**src/rtl/pattern_detector.sv**
```systemverilog
// Serial bit-pattern detector.
// A programmable pattern of up to MAX_LEN bits is matched against a stream of
// valid-qualified serial bits. Matches may overlap or not, are reported as a
// registered one-cycle pulse, and are tallied in a saturating counter.
module pattern_detector #(
  parameter int MAX_LEN = 8,
  parameter int CNT_W   = 8,
  localparam int LEN_W  = $clog2(MAX_LEN + 1)
) (
  input  logic               clk,
  input  logic               reset,
  input  logic               cfg_load,
  input  logic [MAX_LEN-1:0] cfg_pattern,
  input  logic [LEN_W-1:0]   cfg_len,
  input  logic               cfg_overlap,
  input  logic               din,
  input  logic               din_valid,
  input  logic               cnt_clr,
  output logic               match,
  output logic [CNT_W-1:0]   match_count,
  output logic               armed
);

  typedef enum logic [1:0] {
    IDLE  = 2'b00,
    FILL  = 2'b01,
    ARMED = 2'b10
  } state_t;

  localparam logic [LEN_W-1:0] MAX_LEN_L = LEN_W'(MAX_LEN);
  localparam logic [CNT_W-1:0] CNT_MAX   = {CNT_W{1'b1}};

  // Lengths above MAX_LEN are treated as MAX_LEN.
  function automatic logic [LEN_W-1:0] clamp_len(input logic [LEN_W-1:0] l);
    if (l > MAX_LEN_L) begin
      return MAX_LEN_L;
    end else begin
      return l;
    end
  endfunction

  // Mask with the low l bits set; selects the compared part of the history.
  function automatic logic [MAX_LEN-1:0] len_mask(input logic [LEN_W-1:0] l);
    logic [MAX_LEN-1:0] m;
    m = '0;
    for (int i = 0; i < MAX_LEN; i++) begin
      m[i] = (LEN_W'(i) < l);
    end
    return m;
  endfunction

  // Active configuration
  logic [MAX_LEN-1:0] pat_r;
  logic [LEN_W-1:0]   len_r;
  logic               ovl_r;

  // Stream state
  logic [MAX_LEN-1:0] hist_r;
  logic [LEN_W-1:0]   fill_r;
  state_t             state_r;
  state_t             state_s;

  // Output registers
  logic               match_r;
  logic [CNT_W-1:0]   count_r;

  // Combinational helpers
  logic               shift_s;
  logic [MAX_LEN-1:0] hist_shift_s;
  logic [LEN_W-1:0]   fill_inc_s;
  logic [MAX_LEN-1:0] mask_s;
  logic               hit_s;
  logic               restart_s;

  // A bit is accepted only when valid, not clobbered by a config load, and a
  // pattern is configured (IDLE ignores the stream entirely).
  always_comb begin
    shift_s      = din_valid && !cfg_load && (state_r != IDLE);
    hist_shift_s = {hist_r[MAX_LEN-2:0], din};
    mask_s       = len_mask(len_r);
    if (fill_r >= len_r) begin
      fill_inc_s = len_r;
    end else begin
      fill_inc_s = fill_r + LEN_W'(1);
    end
    hit_s     = shift_s && (fill_inc_s >= len_r) &&
                ((hist_shift_s & mask_s) == (pat_r & mask_s));
    restart_s = hit_s && !ovl_r;
  end

  // Next-state logic: config loads override everything, otherwise the fill
  // level drives FILL/ARMED and a non-overlapping match restarts filling.
  always_comb begin
    state_s = state_r;
    if (cfg_load) begin
      if (clamp_len(cfg_len) == LEN_W'(0)) begin
        state_s = IDLE;
      end else begin
        state_s = FILL;
      end
    end else begin
      case (state_r)
        IDLE: begin
          state_s = IDLE;
        end
        FILL: begin
          if (shift_s && (fill_inc_s == len_r) && !restart_s) begin
            state_s = ARMED;
          end else begin
            state_s = FILL;
          end
        end
        ARMED: begin
          if (restart_s) begin
            state_s = FILL;
          end else begin
            state_s = ARMED;
          end
        end
        default: begin
          state_s = IDLE;
        end
      endcase
    end
  end

  // FSM state register.
  always_ff @(posedge clk or posedge reset) begin
    if (reset) begin
      state_r <= IDLE;
    end else begin
      state_r <= state_s;
    end
  end

  // Configuration registers, written only on cfg_load.
  always_ff @(posedge clk or posedge reset) begin
    if (reset) begin
      pat_r <= '0;
      len_r <= '0;
      ovl_r <= 1'b0;
    end else if (cfg_load) begin
      pat_r <= cfg_pattern;
      len_r <= clamp_len(cfg_len);
      ovl_r <= cfg_overlap;
    end else begin
      pat_r <= pat_r;
      len_r <= len_r;
      ovl_r <= ovl_r;
    end
  end

  // History shift register and fill level; a load starts from scratch and a
  // non-overlapping match forces len fresh bits before the next match.
  always_ff @(posedge clk or posedge reset) begin
    if (reset) begin
      hist_r <= '0;
      fill_r <= '0;
    end else if (cfg_load) begin
      hist_r <= '0;
      fill_r <= '0;
    end else if (shift_s) begin
      hist_r <= hist_shift_s;
      if (restart_s) begin
        fill_r <= '0;
      end else begin
        fill_r <= fill_inc_s;
      end
    end else begin
      hist_r <= hist_r;
      fill_r <= fill_r;
    end
  end

  // Registered match pulse, one cycle after the completing bit.
  always_ff @(posedge clk or posedge reset) begin
    if (reset) begin
      match_r <= 1'b0;
    end else begin
      match_r <= hit_s;
    end
  end

  // Saturating match counter; a clear wins over a coincident increment.
  always_ff @(posedge clk or posedge reset) begin
    if (reset) begin
      count_r <= '0;
    end else if (cnt_clr) begin
      count_r <= '0;
    end else if (hit_s && (count_r != CNT_MAX)) begin
      count_r <= count_r + CNT_W'(1);
    end else begin
      count_r <= count_r;
    end
  end

  assign match       = match_r;
  assign match_count = count_r;
  assign armed       = (state_r == ARMED);

endmodule

```
**config.mk**
```make
export PLATFORM = ihp-sg13g2
export DESIGN_NAME = pattern_detector
export DESIGN_NICKNAME = d
export VERILOG_FILES = /design/src/rtl/pattern_detector.sv
export SDC_FILE = /design/constraint.sdc
export NUM_CORES = 1
export LEC_CHECK = 0
export ABC_CLOCK_PERIOD_IN_PS = 1900
export BUFFER_PORTS_ARGS = -buffer_cell sg13g2_buf_2
export CAP_MARGIN = 40
export CORE_ASPECT_RATIO = 1.5
export CORE_UTILIZATION = 35
export DETAILED_ROUTE_END_ITERATION = 8
export SLEW_MARGIN = 20
export SYNTH_ARGS = -nofsm -noshare
export SYNTH_HDL_FRONTEND = slang
export SYNTH_SLANG_ARGS = --single-unit
```
**constraint.sdc**
```tcl
create_clock -name clk -period 1.9 [get_ports clk]
set_clock_uncertainty 0.1 [all_clocks]
set_input_delay 0.57 -clock clk [delete_from_list [all_inputs] [get_ports clk]]
set_output_delay 0.57 -clock clk [all_outputs]
set_load 0.005 [all_outputs]
```
After elaboration in Yosys (flattened, before gate mapping)
Index checks and enable logic that the tools add are counted.

Word-level logic and storage cells: 58. Register bits after elaboration: 35. Output and inout bits: 10. Input port bits: 19.

Order comparisons: 11. Equal/unequal tests: 5. Muxes and demuxes: 15. Add/sub/neg operators: 2. Bitwise logic cells: 2. Reductions and logical operators: 15.

Operators by type and width (count): $mux 4 (6); $and 8x8->8 (2); $lt 3x4->1 const A (4); $mux 8 (2); $mux 7 (2); $add 8x1->8 const B (1); $eq 8x8->1 (1); $ge 4x4->1 (2); $logic_and 1x1->1 (8); $lt 1x4->1 const A (2); $lt 2x4->1 const A (2); $ne 8x8->1 const B (1); $mux 2 (3); $reduce_bool 2->1 (3); $add 4x1->4 const B (1); $eq 4x4->1 (1); $gt 4x4->1 const B (1); $logic_not 4->1 (1); $pmux 2 s2 (1); $logic_not 1->1 (3); $eq 2x1->1 const B (1); $eq 2x2->1 const B (1); $mux 1 (1).

Logic depth before layout (Yosys ltp)
Gate-level depths: netlist of the first run.

Depth in word-level cells: 11. Mapped depth: 9. Depth with buffers taken out: 7.

Worst setup path before layout of the first run
OpenSTA, ideal clock, no wires.

Kind: input-to-reg. Start point: input din. End point: register count_r[3] (netlist: match_count[3]). Data required time: 1.678 ns. Cell stages on the path: 8. Setup time: 0.122 ns. Slack: 0.109 ns. Arrival: 1.569 ns. Path buffers: 1. Cells stage by stage: xnor2_1 -> nand3b_1 -> or4_1 -> a221oi_1 -> nand4_1 -> buf_4 -> or3_1 -> a21oi_1.

Cells in the longest elaborated chain, start to end: 5.

RTL lines: start: declaration (RTL line 16) `input logic din,`; $and 8x8->8 (RTL line 87) `((hist_shift_s & mask_s) == (pat_r & mask_s));`; $eq 8x8->1 (RTL line 87); $logic_and 1x1->1 (RTL line 86) `hit_s = shift_s && (fill_inc_s >= len_r) &&`; $logic_and 1x1->1 (RTL line 190) `end else if (hit_s && (count_r != CNT_MAX)) begin`; $reduce_bool 2->1 (no source line); end signal: assignment (RTL line 191) `count_r <= count_r + CNT_W'(1);`; end signal: assignment (RTL line 193) `count_r <= count_r;`; end: declaration (RTL line 65) `logic [CNT_W-1:0] count_r;`.

Every way passes these cells. A chain may end at the register's enable or synchronous reset.

Worst setup path after layout of the first run
Ends and elaborated chain as after synthesis.

==> results.cfg, run 1 <==
[die]
core_um2 = 9810
design.portCount = 29
vertical_extent_of_the_die_um = 157
tapcell_count = 0
row_count = 32
die_w_um = 117
fp.dieArea_um2 = 18400
initial_utilization_pct = 35.6

[timing]
drv_slew = 0
tightest_slew_ps = 311
setup_repair_after_global_routing_missed_its_margin = false
normalized_max_slew_margin_pct = 87.6
fin_crit_sh_pct = 91.4
setup-violations-final = 0
final_critical_path_time_including_i_o_delays_and_setup_ps = 1740
fmax_ghz = 0.576
hold-worst-slack_ps = 213
pins_over_their_fanout_limit = 0
hold_viol_final = 0

[clocking]
clk_root_buffer_cell = buf_4
clk_latency_ps = 230
cts_buffer_depth = 2
tritoncts = built
cts_made_buffers = 9
clock_sink_count = 35
number_of_buffers_inserted_to_repair_setup_after_cts = 0
path_clk_slew_ps = 40
cts_hold_repair.buffers = 0
postCtsResizedCells = 0
clock_tree.htree_level_count = 3

[pwr]
leakage_nw = 382
power.switching_fraction_pct = 18.6
p_seq_share_pct = 66.6
power.combinational.fraction_pct = 10.4
intPower_w = 0.00128
ir_drop_mv = 2.85
design_power_total_w = 0.00158
power_switching_w = 0.000293
power.density_cell_area_nw_per_um2 = 398
clkPwrFrac_pct = 23.1

[setup_path]
timing.critical_path.cells = buf_2 -> xnor2_1 -> nand3b_1 -> or4_1 -> a221oi_1 -> nand4_1 -> buf_2 -> or3_1 -> a21oi_1
worstReg2RegStart = len_r[2]
slowest_delay_ps = 210
worst_setup_path_end_kind = flip-flop
critical_path.startpoint_type = input pin
cp_data_arrival_time_ps = 1750
critical_setup_path_kind = input pin to flip-flop
timing.critical_path.fanout_max = 6
critical_path_top_delay_cell = or4_1
cp.required_ps = 1910
reg2reg_setup_slack_ps = 260
rr_worst_depth = 8
worst_path_most_repeated_cell = buf_2
worst_r2r_endpoint = fill_r[2]

[place]
finalWeightedCongestion = 0.491
number_of_buffers_added_on_ports = 28
hpwl_after_detailed_placement_um = 4910
placed_area_um2 = 3800
post-place-cells = 250

[yosys]
synth_most_common_cell = dfrbpq_1
netlist.top_cell.by_area = dfrbpq_1
share_of_synthesized_area_occupied_by_flip_flops_and_latches_pct = 49.0
leading_post_synthesis_cells_by_cell_area = dfrbpq_1 (49%), mux2_1 (5.2%), o21ai_1 (4.4%)
synth.top_cells.by_count = dfrbpq_1 (35), inv_1 (21), o21ai_1 (17)
synthesis.nets = 229
yosysWarningCount = 1
synthesis.instances = 210
synthDistinctLibCells = 32
synth.ff_latch_count = 35
syn_area_per_cell_um2 = 16.6
synth.cell_area_um2 = 3500
synth_flop_cell = dfrbpq_1
post-synth-top-area-fraction_pct = 49.0

[grt]
antenna_found_initial = 0
grt_first_pass_wirelength_um = 10500
gr-total-overflow = 0
maximum_number_of_pins_on_one_net_before_global_route_repair = 9
first_global_vias = 1666
grt.total_usage_pct = 5.27

[min_path]
holdCritStartpoint = hist_r[6]
hold_path_depth = 2
timing.hold.worst.class = flip-flop to flip-flop
worstHoldEndpoint = hist_r[6]

[layout]
final_nets = 280
area_growth_pct = 13.3
final_cell_count_no_fill = 264
insertedDiodeCount = 0
fillers = 618
cell_area_after_layout_um2 = 3960
final_layout_size_suffix_gt1_share_pct = 17.4

[route]
vias = 1656
detail_route.vias_per_cell = 6.27
drt_pass1_iterations = 4
route.antenna.remaining_nets = 0
drcViolationCount = 0
wl_per_cell_um = 24.3
drt_first_iter_violations = 131
drt-total-wl_um = 6420

[flow_run]
reported_max_cap_violation_count = 0

[outcome]
status = finished clean
worst max-delay path, delay by kind of cell:
family,cells,cell delay [ps]
buf+inv,2,210
compound gates,2,230
simple gates,4,620
xor+xnor,1,110
sequential cells by signal, indices dropped and copies added, names as in the netlist:
name	flops
match_count	8
pat_r	8
hist_r	7
fill_r	4
len_r	4
state_r	2
match	1
ovl_r	1
area by class of cell:
type / count / area (um2) / area share [%]
sequential: 35 / 1710 / 43.3
clock buffer: 9 / 131 / 3.30
multi-input combinational: 145 / 1560 / 39.3
inverter: 21 / 114 / 2.89
clock inverter: 5 / 27.2 / 0.687
timing repair buffer: 49 / 417 / 10.5
placed cells by master, fill, tap and decap left out, drive strengths merged:
master / instances
a21o: 2
a21oi: 17
a221oi: 2
a22oi: 14
and2: 2
and3: 2
and4: 5
buf: 58
dfrbpq: 35
inv: 26
mux2: 10
nand2: 9
nand2b: 5
nand3: 6
nand3b: 2
nand4: 3
nor2: 15
nor2b: 6
nor3: 6
nor4: 2
o21ai: 17
or2: 2
or3: 6
or4: 1
xnor2: 6
xor2: 5
power by group through the flow:
stage | Sequential (W) | Combinational, W | Clock (W)
6_report | 0.00105 | 0.000164 | 0.000363
5_1_grt | 0.00105 | 0.000182 | 0.000407
4_1_cts | 0.00105 | 0.000163 | 0.000373
3_5_place_dp | 0.00106 | 0.000162 | 0
3_3_place_gp | 0.00106 | 0.000159 | 0
2_1_floorplan | 0.00105 | 0.000122 | 0
worst max path at each step:
stage	from	end
2_1_floorplan	din	match_count[3]
3_3_place_gp	din	match_count[5]
3_5_place_dp	din	match_count[3]
4_1_cts	din	match_count[3]
5_1_grt	fill_r[1]	match_count[1]
6_report	din	match_count[3]
metrics by stage:
step                setup TNS, ps  utilization (%)  worst slack [ps]
floorplan                       0                -               109
global route                    0             40.4              56.0
CTS                             0             40.4               168
finish                          0             40.4               164
detailed placement           -247             38.8             -54.3
global placement            -24.9             38.8             -9.73
per-layer routing:
metal / routed length [um] / part of all wire (%) / global-route usage (%)
Metal2: 3880 / 60 / 15.8
Metal5: 0 / 0 / 0
Metal4: 101 / 1.6 / 0
Metal3: 2440 / 38 / 6.68
kinds of logic after synthesis:
| group | count (synthesis) | synth area share, % |
|---|---|---|
| compound gates | 52 | 14.9 |
| mux | 10 | 5.19 |
| flops | 35 | 49.0 |
| simple gates | 72 | 19.9 |
| xor+xnor | 11 | 4.57 |
| buf+inv | 30 | 6.44 |
No activity file was read; power rests on OpenSTA's default activity.
==> inputs of run 2 (changes only) <==
--- a/config.mk
+++ b/config.mk
@@ -11,6 +11,7 @@
 export CORE_ASPECT_RATIO = 1.5
 export CORE_UTILIZATION = 35
 export DETAILED_ROUTE_END_ITERATION = 8
+export GPL_TIMING_DRIVEN = 0
 export SLEW_MARGIN = 20
 export SYNTH_ARGS = -nofsm -noshare
 export SYNTH_HDL_FRONTEND = slang
==> run 2 against run 1 <==
Net effect: clock power down 2%; highest routed layer unchanged; clock-buffer cell count unchanged; global-route usage fell by 0.068 points; via count fell by 0.60%.
==> results.cfg, run 2 (synthesized netlist as in run 1, its figures left out) <==
[outcome]
status = finished clean

[route]
detail_route.vias_per_cell = 6.05
drt_first_iter_violations = 119
metal3_length_um = 2500
wl_per_cell_um = 23.9
route.antenna.remaining_nets = 0
drt-total-wl_um = 6500
route.top_layer_used = Metal4
metal4_wire_len_um = 111
vias = 1646
detail_route.wirelength.metal2_um = 3890
drcViolationCount = 0
drt_pass1_iterations = 4

[clocking]
cts_made_buffers = 9
cts_hold_repair.buffers = 0
clk_latency_ps = 220
tritoncts = built
clk_root_buffer_cell = buf_4
cts_buffer_depth = 2
path_clk_slew_ps = 40
clock_tree.htree_level_count = 3
clock_sink_count = 35

[grt]
maximum_number_of_pins_on_one_net_before_global_route_repair = 9
gr-total-overflow = 0
grt_first_pass_wirelength_um = 10500
antenna_found_initial = 0
grt.total_usage_pct = 5.20
first_global_vias = 1670

[timing]
fmax_ghz = 0.532
tightest_slew_ps = 292
hold_viol_final = 0
normalized_max_slew_margin_pct = 88.3
drv_slew = 0
fin_crit_sh_pct = 98.9
setup-violations-final = 0
pins_over_their_fanout_limit = 0
hold-worst-slack_ps = 222
final_critical_path_time_including_i_o_delays_and_setup_ps = 1880

[place]
finalWeightedCongestion = 0.488
hpwl_after_detailed_placement_um = 4900
post-place-cells = 251
number_of_buffers_added_on_ports = 27

[layout]
register_area_um2 = 1710
most-common-layout-cells = dfrbpq_1 (35), buf_2 (31), inv_1 (26), buf_1 (22), o21ai_1 (17)
area_growth_pct = 16.8
layout_commonest_cell = dfrbpq_1
final_cell_count_no_fill = 272
insertedDiodeCount = 0
final_nets = 288
fillers = 622
postLayoutCoreUtil_pct = 41.6
final_layout_size_suffix_gt1_share_pct = 18.4
multi_input_area_um2 = 1570

[die]
initial_utilization_pct = 35.6
tapcell_count = 0
vertical_extent_of_the_die_um = 157
die_w_um = 117
fp.dieArea_um2 = 18400
core_um2 = 9810
design.portCount = 29
row_count = 32

[min_path]
timing.hold.worst.class = flip-flop to flip-flop

[setup_path]
timing.critical_path.fanout_max = 8
cp.required_ps = 1900
critical_path_top_delay_cell = or4_1
cp_data_arrival_time_ps = 1880
critical_path_buf_inv_count = 3
critical_path_s_top_delay_family = simple AND/OR/NAND/NOR gates
reg2reg_setup_slack_ps = 100
worst_setup_path_end_kind = flip-flop
critical_path.startpoint_type = input pin
slowest_delay_ps = 260
timing.critical_path.cells = buf_2 -> xnor2_1 -> nand3b_1 -> or4_1 -> a221oi_1 -> nand4_1 -> buf_1 -> buf_8 -> or3_1 -> a21oi_2
critical_setup_path_kind = input pin to flip-flop

[pwr]
ir_drop_mv = 2.85
design_power_total_w = 0.00158
power.density_cell_area_nw_per_um2 = 386
leakage_nw = 374

[flow_run]
reported_max_cap_violation_count = 0
==> run 2: changes by cell type in the layout (fill, tap and decap cells not counted) <==
| cell | previous run | this run |
|---|---|---|
| buf_1 | 15 | 22 |
| buf_2 | 34 | 31 |
| buf_8 | 0 | 3 |
| a21oi_1 | 16 | 14 |
| a21oi_2 | 1 | 3 |
| buf_4 | 9 | 10 |
| nor2b_1 | 5 | 4 |
| nor2b_2 | 1 | 2 |
==> run 2: timing repair <==
action                                 CTS  global route
pin swaps                                1             7
gates resized for setup                  2             7
setup buffers                            4             5
setup endpoints to repair                5             6
endpoints found under the hold margin    0             0
gates cloned                             0             0
==> run 2: path summary, 6_finish.rpt <==
kind | cells past startpoint | startpoint | to
max | 10 | din | match_count[2]
min in group asynchronous | 3 | reset | pat_r[7]
min reg2reg | 1 | ovl_r | ovl_r
max in group asynchronous | 5 | reset | hist_r[6]
max reg2reg | 11 | fill_r[1] | match_count[2]
min | 1 | ovl_r | ovl_r
==> run 2: report_power, final <==
part           switching [W]  internal, W
sequential         0.0000159      0.00103
clock               0.000172     0.000181
combinational      0.0000968    0.0000816
==> run 2: area by class of cell <==
cell class	instances	area share, %
plain buffers	8	2.35
inverters	21	2.80
repair buffers	49	10.5
clock buffers	9	3.20
multi-input cells	145	38.5
clock inverters	5	0.666
flip-flops and latches	35	42.0
==> run 2: layer usage <==
metal	up-vias	GRT usage, %
Metal5	-	0
Metal2	736	15.2
Metal3	23	6.89
Metal1	887	-
Metal4	0	0
==> run 2: per-stage QoR <==
stage / area (um2) / TNS [ps] / worst slack [ps]
4_1_cts: 4030 / 0 / 30.2
2_1_floorplan: 3500 / 0 / 109
3_5_place_dp: 3840 / -1310 / -264
6_report: 4080 / 0 / 21.2
5_1_grt: 4080 / -23.5 / -18.5
3_3_place_gp: 3740 / -634 / -115
==> run 2: worst register-to-register path, stage by stage (launching register included) <==
cell      delay (ps)
dfrbpq_1         170
buf_2             70
buf_1            150
nor2b_2          160
mux2_1           120
a21o_1           110
a21o_1           170
nand4_1          160
buf_1            140
buf_8            100
or3_1            160
a21oi_2           70
==> inputs of run 3 (changes only) <==
--- a/config.mk
+++ b/config.mk
@@ -5,7 +5,7 @@
 export SDC_FILE = /design/constraint.sdc
 export NUM_CORES = 1
 export LEC_CHECK = 0
-export ABC_CLOCK_PERIOD_IN_PS = 1900
+export ABC_CLOCK_PERIOD_IN_PS = 2100
 export BUFFER_PORTS_ARGS = -buffer_cell sg13g2_buf_2
 export CAP_MARGIN = 40
 export CORE_ASPECT_RATIO = 1.5
==> constraint.sdc (replaced) <==
create_clock -name clk -period 2.1 [get_ports clk]
set_clock_uncertainty 0.1 [all_clocks]
set_input_delay 0.63 -clock clk [delete_from_list [all_inputs] [get_ports clk]]
set_output_delay 0.63 -clock clk [all_outputs]
set_load 0.01 [all_outputs]
==> run 3 against run 2 <==
Net effect: cell area down 2.0%; critical path depth unchanged; wire length fell by 2.6%; via count down 2.4%; utilization down 0.83 points; largest cell class unchanged; largest power group unchanged.
==> results.cfg, run 3 (synthesized netlist as in run 1, its figures left out) <==
[layout]
layout_commonest_cell = dfrbpq_1
insertedDiodeCount = 0
area_growth_pct = 14.5
final_nets = 281
final_cell_count_no_fill = 265
cell_area_after_layout_um2 = 4000
most-common-layout-cells = dfrbpq_1 (35), buf_2 (31), inv_1 (26), o21ai_1 (17)
final_layout_size_suffix_gt1_share_pct = 17.4

[place]
hpwl_after_detailed_placement_um = 4900
finalWeightedCongestion = 0.488
post-place-cells = 251
placed_area_um2 = 3840
number_of_buffers_added_on_ports = 27

[min_path]
timing.hold.worst.class = flip-flop to flip-flop
hold_path_depth = 1
holdCritStartpoint = ovl_r
worstHoldEndpoint = ovl_r

[timing]
hold_viol_final = 0
setup-violations-final = 0
final_critical_path_time_including_i_o_delays_and_setup_ps = 2000
pins_over_their_fanout_limit = 0
drv_slew = 0
setup_repair_after_global_routing_missed_its_margin = false
fin_crit_sh_pct = 95.4
tightest_slew_ps = 301
fmax_ghz = 0.499
normalized_max_slew_margin_pct = 88.0

[grt]
first_global_vias = 1643
grt.total_usage_pct = 5.14
grt_first_pass_wirelength_um = 10400
gr-total-overflow = 0
maximum_number_of_pins_on_one_net_before_global_route_repair = 9
antenna_found_initial = 0

[setup_path]
worst_r2r_endpoint = match_count[2]
worst_setup_path_end_kind = flip-flop
worstReg2RegStart = len_r[2]
cp.required_ps = 2100
critical_path.startpoint_type = input pin
slowest_delay_ps = 240
critical_path_top_delay_cell = or4_1
timing.critical_path.fanout_max = 8
timing.critical_path.cells = buf_2 -> xnor2_1 -> nand3b_1 -> or4_1 -> a221oi_1 -> nand4_1 -> buf_4 -> buf_1 -> or3_1 -> a21oi_1
rr_worst_depth = 11
cp_data_arrival_time_ps = 2000
reg2reg_setup_slack_ps = 190
beginning_of_the_critical_path = din
critical_setup_path_kind = input pin to flip-flop

[die]
tapcell_count = 0
vertical_extent_of_the_die_um = 157
initial_utilization_pct = 35.6
die_w_um = 117
design.portCount = 29
fp.dieArea_um2 = 18400
row_count = 32
core_um2 = 9810

[pwr]
leakage_nw = 378
ir_drop_mv = 2.54
power.density_cell_area_nw_per_um2 = 355

[route]
detail_route.vias_per_cell = 6.06
metal4_wire_len_um = 265
drt_pass1_iterations = 4
detail_route.wirelength.metal2_um = 3630
wl_per_cell_um = 23.9
metal3_length_um = 2430
drt_first_iter_violations = 105
vias = 1606
route.antenna.remaining_nets = 0
drt-total-wl_um = 6330
drcViolationCount = 0

[clocking]
clk_latency_ps = 220
path_clk_slew_ps = 40
number_of_buffers_inserted_to_repair_setup_after_cts = 0
cts_buffer_depth = 2
cts_hold_repair.buffers = 0
postCtsResizedCells = 0
tritoncts = built
clock_sink_count = 35
clock_tree.htree_level_count = 3
cts_made_buffers = 9
clk_root_buffer_cell = buf_4

[flow_run]
reported_max_cap_violation_count = 0

[outcome]
status = finished clean
## run 3: cell count changes in the layout (fill, tap and decap cells not counted)
cell,change
a21oi_1,+2
a21oi_2,-2
buf_1,-6
buf_8,-1
nor2b_1,+1
nor2b_2,-1
## run 3: worst max path at each step
| stage | to | slack, ps | cells after the start |
|---|---|---|---|
| final | match_count[2] | 100 | 10 |
| after global routing | match_count[2] | 10 | 10 |
| after CTS | match_count[2] | 110 | 11 |
| after detailed placement | match_count[2] | -120 | 10 |
| after global placement | match_count[4] | 30 | 9 |
| after floorplan | match_count[3] | 250 | 8 |
## run 3: critical path, delay by kind of cell
kind	cells	cell delay, ps
and+or+nand+nor	4	670
buffers and inverters	3	320
AOI/OAI and AO/OA	2	260
xor gates and xnor gates	1	110
## run 3: cell type report
class | instances | area (um2)
clock buffers | 9 | 131
fillers | 628 | 5810
flip-flops and latches | 35 | 1710
inverters | 21 | 114
repair buffers | 41 | 348
clock inverters | 5 | 27.2
multi-input cells | 145 | 1560
plain buffers | 9 | 111
## run 3: per-layer routing
layer	share of wire, %	vias up	global-route usage (%)
Metal4	4.2	0	0
Metal3	38	38	6.83
Metal2	57	694	15.0
Metal1	-	874	-
Metal5	0	-	0
## run 3: through the flow
step	TNS, ps	hold WS (ps)	setup WS, ps	power (W)	utilization [%]
5_1_grt	0	240	11.8	0.00148	40.8
6_report	0	219	95.7	0.00142	40.8
4_1_cts	0	222	107	0.00143	40.8
3_5_place_dp	-488	211	-124	0.00111	39.2
2_1_floorplan	0	188	249	0.00106	-
3_3_place_gp	0	203	25.1	0.00110	38.1
## run 3: where the power goes
part | switching (W) | internal (W)
clock | 0.000156 | 0.000164
combinational | 0.0000858 | 0.0000703
sequential | 0.0000142 | 0.000931
total | 0.000256 | 0.00117
